[src/rtl/led_shift_engine.sv]
`default_nettype none
// ============================================================================
// Module      : led_shift_engine
// Description : Turns the timer's three-phase one-hot trigger lines into LED
//               shift steps. Rotate and bounce modes, a load handshake for new
//               patterns, run/pause control and a sticky phase-sequence error.
// Revision    : 1.0 - initial release
// ============================================================================
module led_shift_engine #(
    parameter int unsigned           WIDTH        = 8,
    parameter logic [WIDTH-1:0]      INIT_PATTERN = WIDTH'(1)
) (
    input  logic             clk,
    input  logic             sync_reset,
    input  logic             trigger1,
    input  logic             trigger2,
    input  logic             trigger3,
    input  logic             start,
    input  logic             stop,
    input  logic             mode,
    input  logic             dir_in,
    input  logic             load,
    input  logic [WIDTH-1:0] load_pattern,
    input  logic             err_clear,
    output logic [WIDTH-1:0] leds,
    output logic             dir,
    output logic             busy,
    output logic             load_ack,
    output logic             phase_err,
    output logic [7:0]       step_count
);

    // prev_phase value meaning "not yet synchronised to the timer"
    localparam logic [1:0] c_PHASE_NONE = 2'd3;

    typedef enum logic [1:0] {
        S_IDLE  = 2'd0,
        S_RUN   = 2'd1,
        S_PAUSE = 2'd2
    } state_t;

    state_t     r_state;
    logic [1:0] r_prev_phase;
    logic       r_load_seen;

    logic             w_phase_valid;
    logic [1:0]       w_phase;
    logic [1:0]       w_expected;
    logic [1:0]       w_prev_next;
    logic             w_advance;
    logic             w_seq_err;
    logic             w_accept;
    logic [WIDTH-1:0] w_shift_leds;
    logic             w_shift_dir;

    // Decode the trigger lines: exactly one high line is a valid phase.
    always_comb begin
        w_phase_valid = 1'b1;
        w_phase       = c_PHASE_NONE;
        case ({trigger3, trigger2, trigger1})
            3'b001:  w_phase = 2'd0;
            3'b010:  w_phase = 2'd1;
            3'b100:  w_phase = 2'd2;
            default: w_phase_valid = 1'b0;
        endcase
    end

    // Compare the decoded phase with the last one seen to find advances and sequence errors.
    always_comb begin
        w_expected  = (r_prev_phase == 2'd2) ? 2'd0 : r_prev_phase + 2'd1;
        w_prev_next = r_prev_phase;
        w_advance   = 1'b0;
        w_seq_err   = 1'b0;
        if (!w_phase_valid) begin
            // Invalid combination: flag it and resynchronise on the next valid phase.
            w_seq_err   = 1'b1;
            w_prev_next = c_PHASE_NONE;
        end else if (r_prev_phase == c_PHASE_NONE) begin
            w_prev_next = w_phase;
        end else if (w_phase == r_prev_phase) begin
            w_prev_next = r_prev_phase;
        end else if (w_phase == w_expected) begin
            w_advance   = 1'b1;
            w_prev_next = w_phase;
        end else begin
            w_seq_err   = 1'b1;
            w_prev_next = w_phase;
        end
    end

    // Next LED pattern and direction for one shift step in the current mode.
    always_comb begin
        w_shift_leds = leds;
        w_shift_dir  = dir;
        if (!mode) begin
            w_shift_leds = dir ? {leds[0], leds[WIDTH-1:1]}
                               : {leds[WIDTH-2:0], leds[WIDTH-1]};
        end else if (leds[WIDTH-1] && leds[0]) begin
            // Both ends lit: nowhere to bounce, so the pattern and direction hold.
            w_shift_leds = leds;
        end else begin
            // Turn around before a lit end bit would fall off, then shift that way.
            if (!dir && leds[WIDTH-1]) begin
                w_shift_dir = 1'b1;
            end else if (dir && leds[0]) begin
                w_shift_dir = 1'b0;
            end
            w_shift_leds = w_shift_dir ? {1'b0, leds[WIDTH-1:1]}
                                       : {leds[WIDTH-2:0], 1'b0};
        end
    end

    // A load is taken once per request, and never while running.
    assign w_accept = load && !r_load_seen && (r_state != S_RUN);

    // Control FSM, phase tracking, handshake and LED register update.
    always_ff @(posedge clk) begin
        if (sync_reset) begin
            r_state      <= S_IDLE;
            r_prev_phase <= c_PHASE_NONE;
            r_load_seen  <= 1'b0;
            leds         <= INIT_PATTERN;
            dir          <= 1'b0;
            busy         <= 1'b0;
            load_ack     <= 1'b0;
            phase_err    <= 1'b0;
            step_count   <= 8'd0;
        end else begin
            r_prev_phase <= w_prev_next;
            load_ack     <= w_accept;

            // A new error on the same edge as err_clear keeps the flag set.
            if (w_seq_err) begin
                phase_err <= 1'b1;
            end else if (err_clear) begin
                phase_err <= 1'b0;
            end

            if (w_accept) begin
                r_load_seen <= 1'b1;
            end else if (!load) begin
                r_load_seen <= 1'b0;
            end

            if (w_accept) begin
                leds       <= load_pattern;
                dir        <= dir_in;
                step_count <= 8'd0;
            end else if (w_advance && (r_state == S_RUN)) begin
                leds       <= w_shift_leds;
                dir        <= w_shift_dir;
                step_count <= step_count + 8'd1;
            end

            // Priority: load, then stop, then start.
            if (w_accept) begin
                r_state <= S_IDLE;
                busy    <= 1'b0;
            end else if (stop) begin
                if (r_state == S_RUN) begin
                    r_state <= S_PAUSE;
                    busy    <= 1'b0;
                end
            end else if (start) begin
                // An all-dark pattern has nothing to show, so IDLE refuses to start.
                if ((r_state == S_PAUSE) || ((r_state == S_IDLE) && (leds != '0))) begin
                    r_state <= S_RUN;
                    busy    <= 1'b1;
                end
            end
        end
    end

endmodule
`default_nettype wire

[config.mk]
export PLATFORM = asap7
export DESIGN_NAME = led_shift_engine
export DESIGN_NICKNAME = d
export VERILOG_FILES = /design/src/rtl/led_shift_engine.sv
export SDC_FILE = /design/constraint.sdc
export NUM_CORES = 1
export LEC_CHECK = 0
export ABC_AREA = 1
export ABC_CLOCK_PERIOD_IN_PS = 250
export BUFFER_PORTS_ARGS = -buffer_cell BUFx2_ASAP7_75t_R
export CAP_MARGIN = 0
export CELL_PAD_IN_SITES_DETAIL_PLACEMENT = 1
export CELL_PAD_IN_SITES_GLOBAL_PLACEMENT = 1
export CORE_MARGIN = 1
export CORE_UTILIZATION = 40
export CORNER = TC
export CTS_BUF_LIST = BUFx8_ASAP7_75t_R
export DETAILED_ROUTE_END_ITERATION = 12
export PLACE_DENSITY = 0.91
export SETUP_SLACK_MARGIN = 10.0
export SYNTH_ARGS = -nofsm -noshare
export SYNTH_HDL_FRONTEND = slang
export SYNTH_SLANG_ARGS = --single-unit
[constraint.sdc]
# times in ps, capacitances in fF
create_clock -name clk -period 250 [get_ports clk]
set_input_delay 12.5 -clock clk [delete_from_list [all_inputs] [get_ports clk]]
set_output_delay 12.5 -clock clk [all_outputs]
set_load 10 [all_outputs]
==> results of run 1 <==
layout by cell type, fill, tap and decap left out, types with 3 or more instances in the layout:
| cell type | instances |
|---|---|
| NOR2x1 | 23 |
| DFFHQNx1 | 24 |
| INVx3 | 4 |
| INVx1 | 29 |
| OA21x2 | 11 |
| AND2x2 | 12 |
| AND3x1 | 6 |
| INVx2 | 7 |
| BUFx8 | 4 |
| NOR2x2 | 5 |
| AOI21x1 | 14 |
| AOI22x1 | 4 |
| NAND2x1 | 20 |
| NAND3x1 | 3 |
| AO21x1 | 21 |
| NAND2x2 | 4 |
| BUFx3 | 28 |
| BUFx2 | 41 |
| OAI21x1 | 21 |
| BUFx6f | 4 |
routing by layer:
metal  wire [um]  global-route usage (%)  vias to the layer above
M1             -                       -                      896
M2           245                    17.6                     1172
M3           306                    16.7                       96
M4            44                    1.66                       20
M5            20                    2.28                        0
M6             0                       0                        0
M7             0                       0                        -
worst max-delay path, stage by stage (launching register included):
cell,delay (ps)
DFFHQNx1,73
NOR2x1,24
NOR2x1,13
INVx1,12
AOI21x1,23
NAND2x2,14
OAI21x1,31
BUFx6f,30
NOR2x2,11
NOR2x1,14
state kept, by name, summed over array words and instances (netlist names):
| register | flops |
|---|---|
| leds | 8 |
| step_count | 8 |
| r_prev_phase | 2 |
| r_state | 2 |
| dir | 1 |
| load_ack | 1 |
| phase_err | 1 |
| r_load_seen | 1 |
cell usage after synthesis (2+ instances only):
library cell,instances
XOR2x2,2
NOR2x2,3
AOI22x1,4
OAI21x1,21
INVx2,4
NAND3x1,4
AND2x2,13
AO221x1,2
AO21x1,21
BUFx2,5
DFFHQNx1,24
NAND2x2,2
AND3x1,8
INVx1,35
AOI21x1,14
OA21x2,11
NOR2x1,25
OR3x1,2
NAND2x1,22
where the power goes:
group	switching (uW)	internal, uW
logic	79.8	51.6
registers	6.15	121
clock network	38.3	54.4
total	124	227
path summary, 6_finish.rpt:
path / start / end / slack [ps] / depth (start not counted)
worst max-delay path: r_prev_phase[1]$_SDFFE_PP1P_ / leds[6]$_SDFFE_PP0P_ / -9 / 9
worst min-delay path: dir_in / dir$_SDFFE_PP0P_ / 2 / 4
worst max register to register: r_prev_phase[1]$_SDFFE_PP1P_ / leds[6]$_SDFFE_PP0P_ / -9 / 9
worst min register to register: step_count[3]$_SDFFE_PP0P_ / step_count[3]$_SDFFE_PP0P_ / 66 / 3
repair_timing:
action                     in CTS  in global routing
setup endpoints to repair      16                 17
setup buffers                   2                  1
hold endpoints to repair        3                  0
pin swaps                       8                  3
gates resized for setup         8                  0
hold buffers                    3                  0
cell families (layout without fill, tap and decap cells):
logic type,count (synthesis),count (layout),share of synthesized area [%]
xor gates and xnor gates,3,3,1.84
DFF,24,24,26.8
and+or+nand+nor,82,82,29.8
buffers and inverters,48,118,9.64
AOI/OAI and AO/OA,76,76,31.9
stage by stage:
stage	total power (uW)	TNS [ps]	hold WS [ps]
after floorplan	228	-299	23.9
after global placement	256	-18.1	37.4
after detailed placement	259	-161	37.8
after CTS	352	-46.3	0.883
after global routing	361	-217	1.83
final	352	-65.4	1.79
area by class of cell:
cell class | count | area (sq um)
clock buffers | 4 | 0.700
multi-input cells | 161 | 17.3
well taps | 58 | 1.69
repair buffers | 73 | 6.02
fillers | 480 | 28.2
inverters | 41 | 2.06
flip-flops and latches | 24 | 7.00
==> qor.yml, run 1 <==
outcome:
  status: "finished, violations left"
  violations: "setup timing"
pwr:
  power_density_nw_per_um2: 10100
  power.leakage_uw: 0.0322
  peakVddDrop_uv: 3210
placed_design:
  dp.cells: 351
  port_buffers: 38
  placed_cell_area_sq_um: 33.1
  dp_hpwl_um: 484
  gp_congestion: 0.512
  place_ws_ps: -15.1
critical_path:
  critical_path_class: "register to register"
  worstSetupEndpointType: "register"
  required_ps: 285
  cp.arrival_ps: 294
  cp_max_fo: 5
  startpoint_type: "register"
sta:
  fin_crit_ps: 259
  clock.fmax_mhz: 3860
  max-slew-margin-rel_pct: 77.3
  finalWorstSetupSlack_ps: -9.25
  drv_slew: 0
  worst_pin_slew_ps: 72.8
  rsz0062_at_grt: "yes"
  fin_worst_skew_ps: 2.06
  hold_violations: 0
  fin_crit_sh_pct: 104
  setup_viol: 11
clock_tree:
  cts_sinks: 24
  numCtsBuffers: 3
  path_clk_slew_ps: 18
  htree_levels: 1
  clockBufferDepth: 2
  clk_latency_ps: 46
  root_buffer: "BUFx8"
  tritoncts: "done"
grt:
  grt_pass1_vias: 2249
  grt_usage_pct: 7.92
  grt-ovfl-total: 0
  grt_pass1_wl_um: 1020
  grt_max_degree: 17
synthesis:
  synth.area.top_cells: "DFFHQNx1 27%, OAI21x1 9.4%, NOR2x1 8.4%"
  async_reset_ff_share_pct: 0
  synth_fp_nets: 252
  synth_area_sq_um: 26.2
  synth-seq-area-share_pct: 26.8
  synth_top_area_share_pct: 26.8
  avgSynthCellArea_sq_um: 0.112
  synth-seq-cells: 24
  synth-main-ff-cell: "DFFHQNx1"
  syn-instance-count: 233
  yosys.area.top_type: "DFFHQNx1"
  ys_warn_count: 1
  synth_cell_type_count: 30
layout:
  antenna_cells: 0
  layout.cells.non_filler: 361
  stdcell_area_sq_um: 34.8
  final_layout_size_suffix_gt1_share_pct: 42.9
  nNetsFinal: 323
  final_core_util_pct: 55.2
  area_growth_pct: 32.9
routing:
  drt_pre_antenna_iters: 3
  post_drt_wl_per_cell_um: 1.71
  drtIter0Drc: 53
  wl_um: 616
  ant_nets: 0
  vias: 2184
  viasPerCell: 6.05
  drc_errors: 0
die:
  die_area_sq_um: 102
  core_area_sq_um: 63.0
  rows: 29
  start_util_pct: 41.5
  ios: 39
  die_y_um: 10.1
  die_x_um: 10.1
job:
  drv_cap: 0
worst_hold_path:
  min_path_type: "primary input to register"
Power figures use the tool's default switching activity.
==> run 2, diff against run 1 <==
--- a/config.mk
+++ b/config.mk
@@ -17,7 +17,9 @@
 export CTS_BUF_LIST = BUFx8_ASAP7_75t_R
 export DETAILED_ROUTE_END_ITERATION = 12
 export PLACE_DENSITY = 0.91
+export RECOVER_POWER = 25
 export SETUP_SLACK_MARGIN = 10.0
+export SKIP_CTS_REPAIR_TIMING = 1
 export SYNTH_ARGS = -nofsm -noshare
 export SYNTH_HDL_FRONTEND = slang
 export SYNTH_SLANG_ARGS = --single-unit
==> run 2 against run 1 <==
Effect of this change: non-clock buffer count is 1 higher; critical path depth unchanged; worst hold slack gained 0.64 ps; setup slack improved by 1.2 ps; the flow still finishes with violations (setup timing); clock-buffer cell count is the same; core utilization is 0.12 points higher; routed wire length grew 1.5%; sequential cell count unchanged; combinational power barely moved; die area did not move; cell area rose by 0.21%.
==> qor.yml, run 2 (synthesis results as in run 1) <==
routing:
  drt_pre_antenna_iters: 2  # -1
  viasPerCell: 6.18  # +2.1%
  post_drt_wl_per_cell_um: 1.73  # +1.2%
  wl_um: 625  # +1.5%
  route.m3.wl_um: 311  # +1.6%
  m2_length_um: 242  # -1.2%
  wl_m4_um: 50  # +14%
  drc_errors: 0  # unchanged
  drtIter0Drc: 46  # -13%
  vias: 2236  # +2.4%
  dr.max_layer_used: "M5"
  ant_nets: 0  # unchanged
die:
  die_y_um: 10.1  # unchanged
  start_util_pct: 41.5  # unchanged
  core_area_sq_um: 63.0  # unchanged
  ios: 39  # unchanged
  rows: 29  # unchanged
  die_area_sq_um: 102  # unchanged
  die_x_um: 10.1  # unchanged
sta:
  max-slew-margin-rel_pct: 76.8  # -0.41 points
  fin_crit_sh_pct: 103  # -0.48 points
  hold_violations: 0  # unchanged
  fin_crit_ps: 258  # -1.20 ps
  finalWorstSetupSlack_ps: -8.05  # +1.20 ps
  rsz0062_at_grt: "yes"
  fin_worst_skew_ps: 1.78  # -0.278 ps
  drv_slew: 0  # unchanged
  clock.fmax_mhz: 3880  # +0.47%
  worst_pin_slew_ps: 74.1  # +1.31 ps
  setup_viol: 10  # -1
placed_design:
  gp_congestion: 0.512  # unchanged
  dp_hpwl_um: 484  # unchanged
  placed_cell_area_sq_um: 33.1  # unchanged
  port_buffers: 38  # unchanged
layout:
  final_layout_size_suffix_gt1_share_pct: 42.8  # -0.14 points
  top_regs: "leds (8), step_count (8)"
  stdcell_area_sq_um: 34.8  # +0.21%
  final_common_cell: "BUFx2"
  layout_common_cells: "41 x BUFx2, 30 x INVx1, 29 x BUFx3, 24 x DFFHQNx1, 23 x NOR2x1"
  nFillCells: 485  # +1.0%
  nNetsFinal: 324  # +0.31%
  antenna_cells: 0  # unchanged
  area_growth_pct: 33.2
pwr:
  switching_share_pct: 35.4  # about the same
  power_density_nw_per_um2: 10100  # -0.18%
  total_power_uw: 352  # about the same
  clkPwrFrac_pct: 26.3  # about the same
  peakVddDrop_uv: 3190  # -0.76%
  combPwrFrac_pct: 37.4  # about the same
  switchingPower_uw: 124  # about the same
  power.leakage_uw: 0.0324  # +0.49%
  p_seq_share_pct: 36.3  # about the same
  p_int_uw: 227  # about the same
clock_tree:
  path_clk_slew_ps: 18  # about the same
  clk_latency_ps: 46  # about the same
  tritoncts: "done"
  cts_sinks: 24  # unchanged
  numCtsBuffers: 3  # unchanged
  clockBufferDepth: 2  # unchanged
  htree_levels: 1  # unchanged
  root_buffer: "BUFx8"
critical_path:
  startpoint_type: "register"
  cp_max_fo: 5  # unchanged
  cp.arrival_ps: 292  # about the same
  critical_path_class: "register to register"
  required_ps: 284  # about the same
  worstSetupEndpointType: "register"
worst_hold_path:
  min_path_type: "primary input to register"
outcome:
  status: "finished, violations left"
  violations: "setup timing"
grt:
  grt_max_degree: 17  # unchanged
  grt-ovfl-total: 0  # unchanged
  grt_usage_pct: 7.68  # -0.24 points
  grt_pass1_wl_um: 998  # -2.4%
  grt_pass1_vias: 2200  # -2.2%
job:
  drv_cap: 0  # unchanged
-- run 2: changes by cell type in the layout (fill, tap and decap cells not counted), sizes merged --
| cell | delta |
|---|---|
| BUF | +1 |
-- run 2: critical path, cell delays in order, from the launching register on --
cell	delay, ps
DFFHQNx1	72
NOR2x1	24
NOR2x1	13
INVx1	12
AOI21x1	22
NAND2x2	13
OAI21x1	29
BUFx6f	30
NOR2x2	11
NOR2x1	15
-- run 2: metal layers --
layer | track usage (%) | vias up
M1 | - | 897
M2 | 17.4 | 1207
M3 | 15.9 | 112
M4 | 1.62 | 20
M5 | 2.28 | 0
M6 | 0 | 0
M7 | 0 | -
-- run 2: stage by stage --
step / setup slack (ps) / utilization (%) / cells / setup TNS, ps / hold WS [ps]
5_1_grt: -19.3 / 55.3 / 362 / -206 / 1.51
6_report: -8.05 / 55.3 / 362 / -38.6 / 2.43
3_5_place_dp: -15.1 / 52.6 / 351 / -161 / 37.8
4_1_cts: -12.7 / 53.7 / 355 / -118 / -14.0
2_1_floorplan: -36.2 / - / 233 / -299 / 23.9
3_3_place_gp: -5.54 / 52.6 / 351 / -18.1 / 37.4
-- run 2: path summary, 6_finish.rpt --
| path | startpoint | endpoint | slack (ps) | cells after the start |
|---|---|---|---|---|
| worst max-delay path | r_prev_phase[1]$_SDFFE_PP1P_ | leds[6]$_SDFFE_PP0P_ | -8 | 9 |
| worst min-delay path | load | r_load_seen$_SDFFE_PP0P_ | 2 | 2 |
| worst max register to register | r_prev_phase[1]$_SDFFE_PP1P_ | leds[6]$_SDFFE_PP0P_ | -8 | 9 |
| worst min register to register | step_count[3]$_SDFFE_PP0P_ | step_count[3]$_SDFFE_PP0P_ | 68 | 3 |
-- run 2: final cells by class --
cell class | count | area [sq um] | area share [%]
Clock buffer | 4 | 0.700 | 2.01
Inverter | 41 | 2.04 | 5.86
Multi-Input combinational cell | 161 | 17.3 | 49.6
Sequential cell | 24 | 7.00 | 20.1
Tap cell | 58 | 1.69 | 4.86
Timing Repair Buffer | 74 | 6.11 | 17.5
-- run 2: power by group through the flow --
stage	Combinational, uW	Sequential (uW)	Clock [uW]
floorplan	97.4	130	0
global placement	125	131	0
detailed placement	127	131	0
CTS	128	127	93.4
global route	138	128	97.0
finish	132	128	92.5
==> run 3, diff against run 2 <==
--- a/config.mk
+++ b/config.mk
@@ -17,7 +17,6 @@
 export CTS_BUF_LIST = BUFx8_ASAP7_75t_R
 export DETAILED_ROUTE_END_ITERATION = 12
 export PLACE_DENSITY = 0.91
-export RECOVER_POWER = 25
 export SETUP_SLACK_MARGIN = 10.0
 export SKIP_CTS_REPAIR_TIMING = 1
 export SYNTH_ARGS = -nofsm -noshare
==> run 3 against run 2 <==
Effect of this change: the run still ends with setup timing unresolved; worst hold slack stayed put; total power stayed put; fmax stayed put; clock power hardly changed; clock-buffer cell count stayed put; routed wire length stayed put; critical path depth stayed put; sequential cell count stayed put; register-to-register slack hardly changed; critical path type unchanged; largest power group unchanged; highest routed layer unchanged.
==> qor.yml, run 3 (synthesis results as in run 1) <==
pwr:
  switching_share_pct: 35.4  # unchanged
  total_power_uw: 352  # unchanged
  p_int_uw: 227  # unchanged
  switchingPower_uw: 124  # unchanged
  peakVddDrop_uv: 3190  # unchanged
  power_density_nw_per_um2: 10100  # about the same
  power.leakage_uw: 0.0324  # +0.15%
  clkPwrFrac_pct: 26.3  # about the same
  p_seq_share_pct: 36.3  # about the same
  combPwrFrac_pct: 37.4  # about the same
layout:
  layout_common_cells: "41 x BUFx2, 29 x INVx1, 29 x BUFx3, 24 x DFFHQNx1, 23 x NOR2x1"
  antenna_cells: 0  # unchanged
  final_core_util_pct: 55.3  # about the same
  area_growth_pct: 33.2  # about the same
  final_layout_size_suffix_gt1_share_pct: 43.1  # +0.33 points
  nNetsFinal: 324  # unchanged
  stdcell_area_sq_um: 34.8  # about the same
  final_common_cell: "BUFx2"
  top_regs: "leds (8), step_count (8)"
sta:
  clock.fmax_mhz: 3880  # unchanged
  fin_worst_skew_ps: 1.78  # unchanged
  fin_crit_sh_pct: 103  # unchanged
  fin_crit_ps: 258  # unchanged
  worst_pin_slew_ps: 74.1  # unchanged
  finalWorstSetupSlack_ps: -8.05  # unchanged
  hold_violations: 0  # unchanged
  rsz0062_at_grt: "yes"
  max-slew-margin-rel_pct: 76.8  # unchanged
  setup_viol: 10  # unchanged
  drv_slew: 0  # unchanged
clock_tree:
  path_clk_slew_ps: 18  # about the same
  tritoncts: "done"
  numCtsBuffers: 3  # unchanged
  clk_latency_ps: 46  # about the same
  root_buffer: "BUFx8"
  cts_sinks: 24  # unchanged
  htree_levels: 1  # unchanged
  clockBufferDepth: 2  # unchanged
critical_path:
  cp.arrival_ps: 292  # about the same
  required_ps: 284  # about the same
  startpoint_type: "register"
  rr_startpoint: "r_prev_phase[1]$_SDFFE_PP1P_"
  setup.worst_path.end: "leds[6]$_SDFFE_PP0P_"
  cp_max_fo: 5  # unchanged
  critPathLaunch: "r_prev_phase[1]$_SDFFE_PP1P_"
  critical_path_class: "register to register"
  r2r_slack_ps: -8  # about the same
  worstSetupEndpointType: "register"
  rr_worst_depth: 9  # unchanged
  r2r_end: "leds[6]$_SDFFE_PP0P_"
routing:
  viasPerCell: 6.18  # unchanged
  vias: 2236  # unchanged
  drt_pre_antenna_iters: 2  # unchanged
  drc_errors: 0  # unchanged
  drtIter0Drc: 46  # unchanged
  wl_um: 625  # unchanged
  ant_nets: 0  # unchanged
  post_drt_wl_per_cell_um: 1.73  # unchanged
grt:
  grt-ovfl-total: 0  # unchanged
  grt_pass1_wl_um: 998  # unchanged
  grt_usage_pct: 7.68  # unchanged
  grt_max_degree: 17  # unchanged
  grt_pass1_vias: 2200  # unchanged
outcome:
  status: "finished, violations left"
  violations: "setup timing"
placed_design:
  dp_hpwl_um: 484  # unchanged
  place_ws_ps: -15.1  # unchanged
  placed_cell_area_sq_um: 33.1  # unchanged
  gp_congestion: 0.512  # unchanged
  port_buffers: 38  # unchanged
die:
  start_util_pct: 41.5  # unchanged
  core_area_sq_um: 63.0  # unchanged
  die_x_um: 10.1  # unchanged
  die_area_sq_um: 102  # unchanged
  rows: 29  # unchanged
  ios: 39  # unchanged
  die_y_um: 10.1  # unchanged
worst_hold_path:
  min_path_type: "primary input to register"
  min_from: "load"
job:
  drv_cap: 0  # unchanged
-- run 3: changes by cell type in the layout (fill, tap and decap cells not counted) --
cell | previous run | this run
INVx2 | 6 | 7
INVx1 | 30 | 29
-- run 3: power groups by stage --
stage | clock network, uW | logic [uW] | registers (uW)
CTS | 93.4 | 128 | 127
global placement | 0 | 125 | 131
floorplan | 0 | 97.4 | 130
global route | 97.0 | 138 | 128
detailed placement | 0 | 127 | 131
finish | 92.5 | 132 | 128
-- run 3: critical path, cell delays in order, from the launching register on --
cell and delay, ps:
DFFHQNx1 72, NOR2x1 24, NOR2x1 13, INVx1 12, AOI21x1 22, NAND2x2 13
OAI21x1 29, BUFx6f 30, NOR2x2 11, NOR2x1 15
-- run 3: metrics by stage --
stage | hold WS [ps] | TNS, ps | cells
2_1_floorplan | 23.9 | -299 | 233
3_3_place_gp | 37.4 | -18.1 | 351
3_5_place_dp | 37.8 | -161 | 351
4_1_cts | -14.0 | -118 | 355
5_1_grt | 1.51 | -206 | 362
6_report | 2.43 | -38.6 | 362
-- run 3: area by class of cell --
| type | instances | area [sq um] |
|---|---|---|
| Fill cell | 484 | 28.2 |
| Inverter | 41 | 2.06 |
| Multi-Input combinational cell | 161 | 17.3 |
| Timing Repair Buffer | 74 | 6.11 |
| Sequential cell | 24 | 7.00 |
| Tap cell | 58 | 1.69 |
| Clock buffer | 4 | 0.700 |
-- run 3: how the worst min path moves through the flow --
stage | cells past startpoint | slack, ps | end
after floorplan | 2 | 24 | r_state[1]$_SDFFE_PP0P_
after global placement | 2 | 37 | phase_err$_SDFFE_PP0P_
after detailed placement | 2 | 38 | phase_err$_SDFFE_PP0P_
after CTS | 2 | -14 | phase_err$_SDFFE_PP0P_
after global routing | 2 | 2 | r_load_seen$_SDFFE_PP0P_
final | 2 | 2 | r_load_seen$_SDFFE_PP0P_
-- run 3: metal layers --
metal	share of wire [%]	up-vias	wire [um]	GRT usage [%]
M1	-	897	-	-
M3	50	112	311	15.9
M4	8.0	20	50	1.62
M6	0	0	0	0
M5	3.2	0	20	2.28
M2	39	1207	242	17.4
M7	0	-	0	0
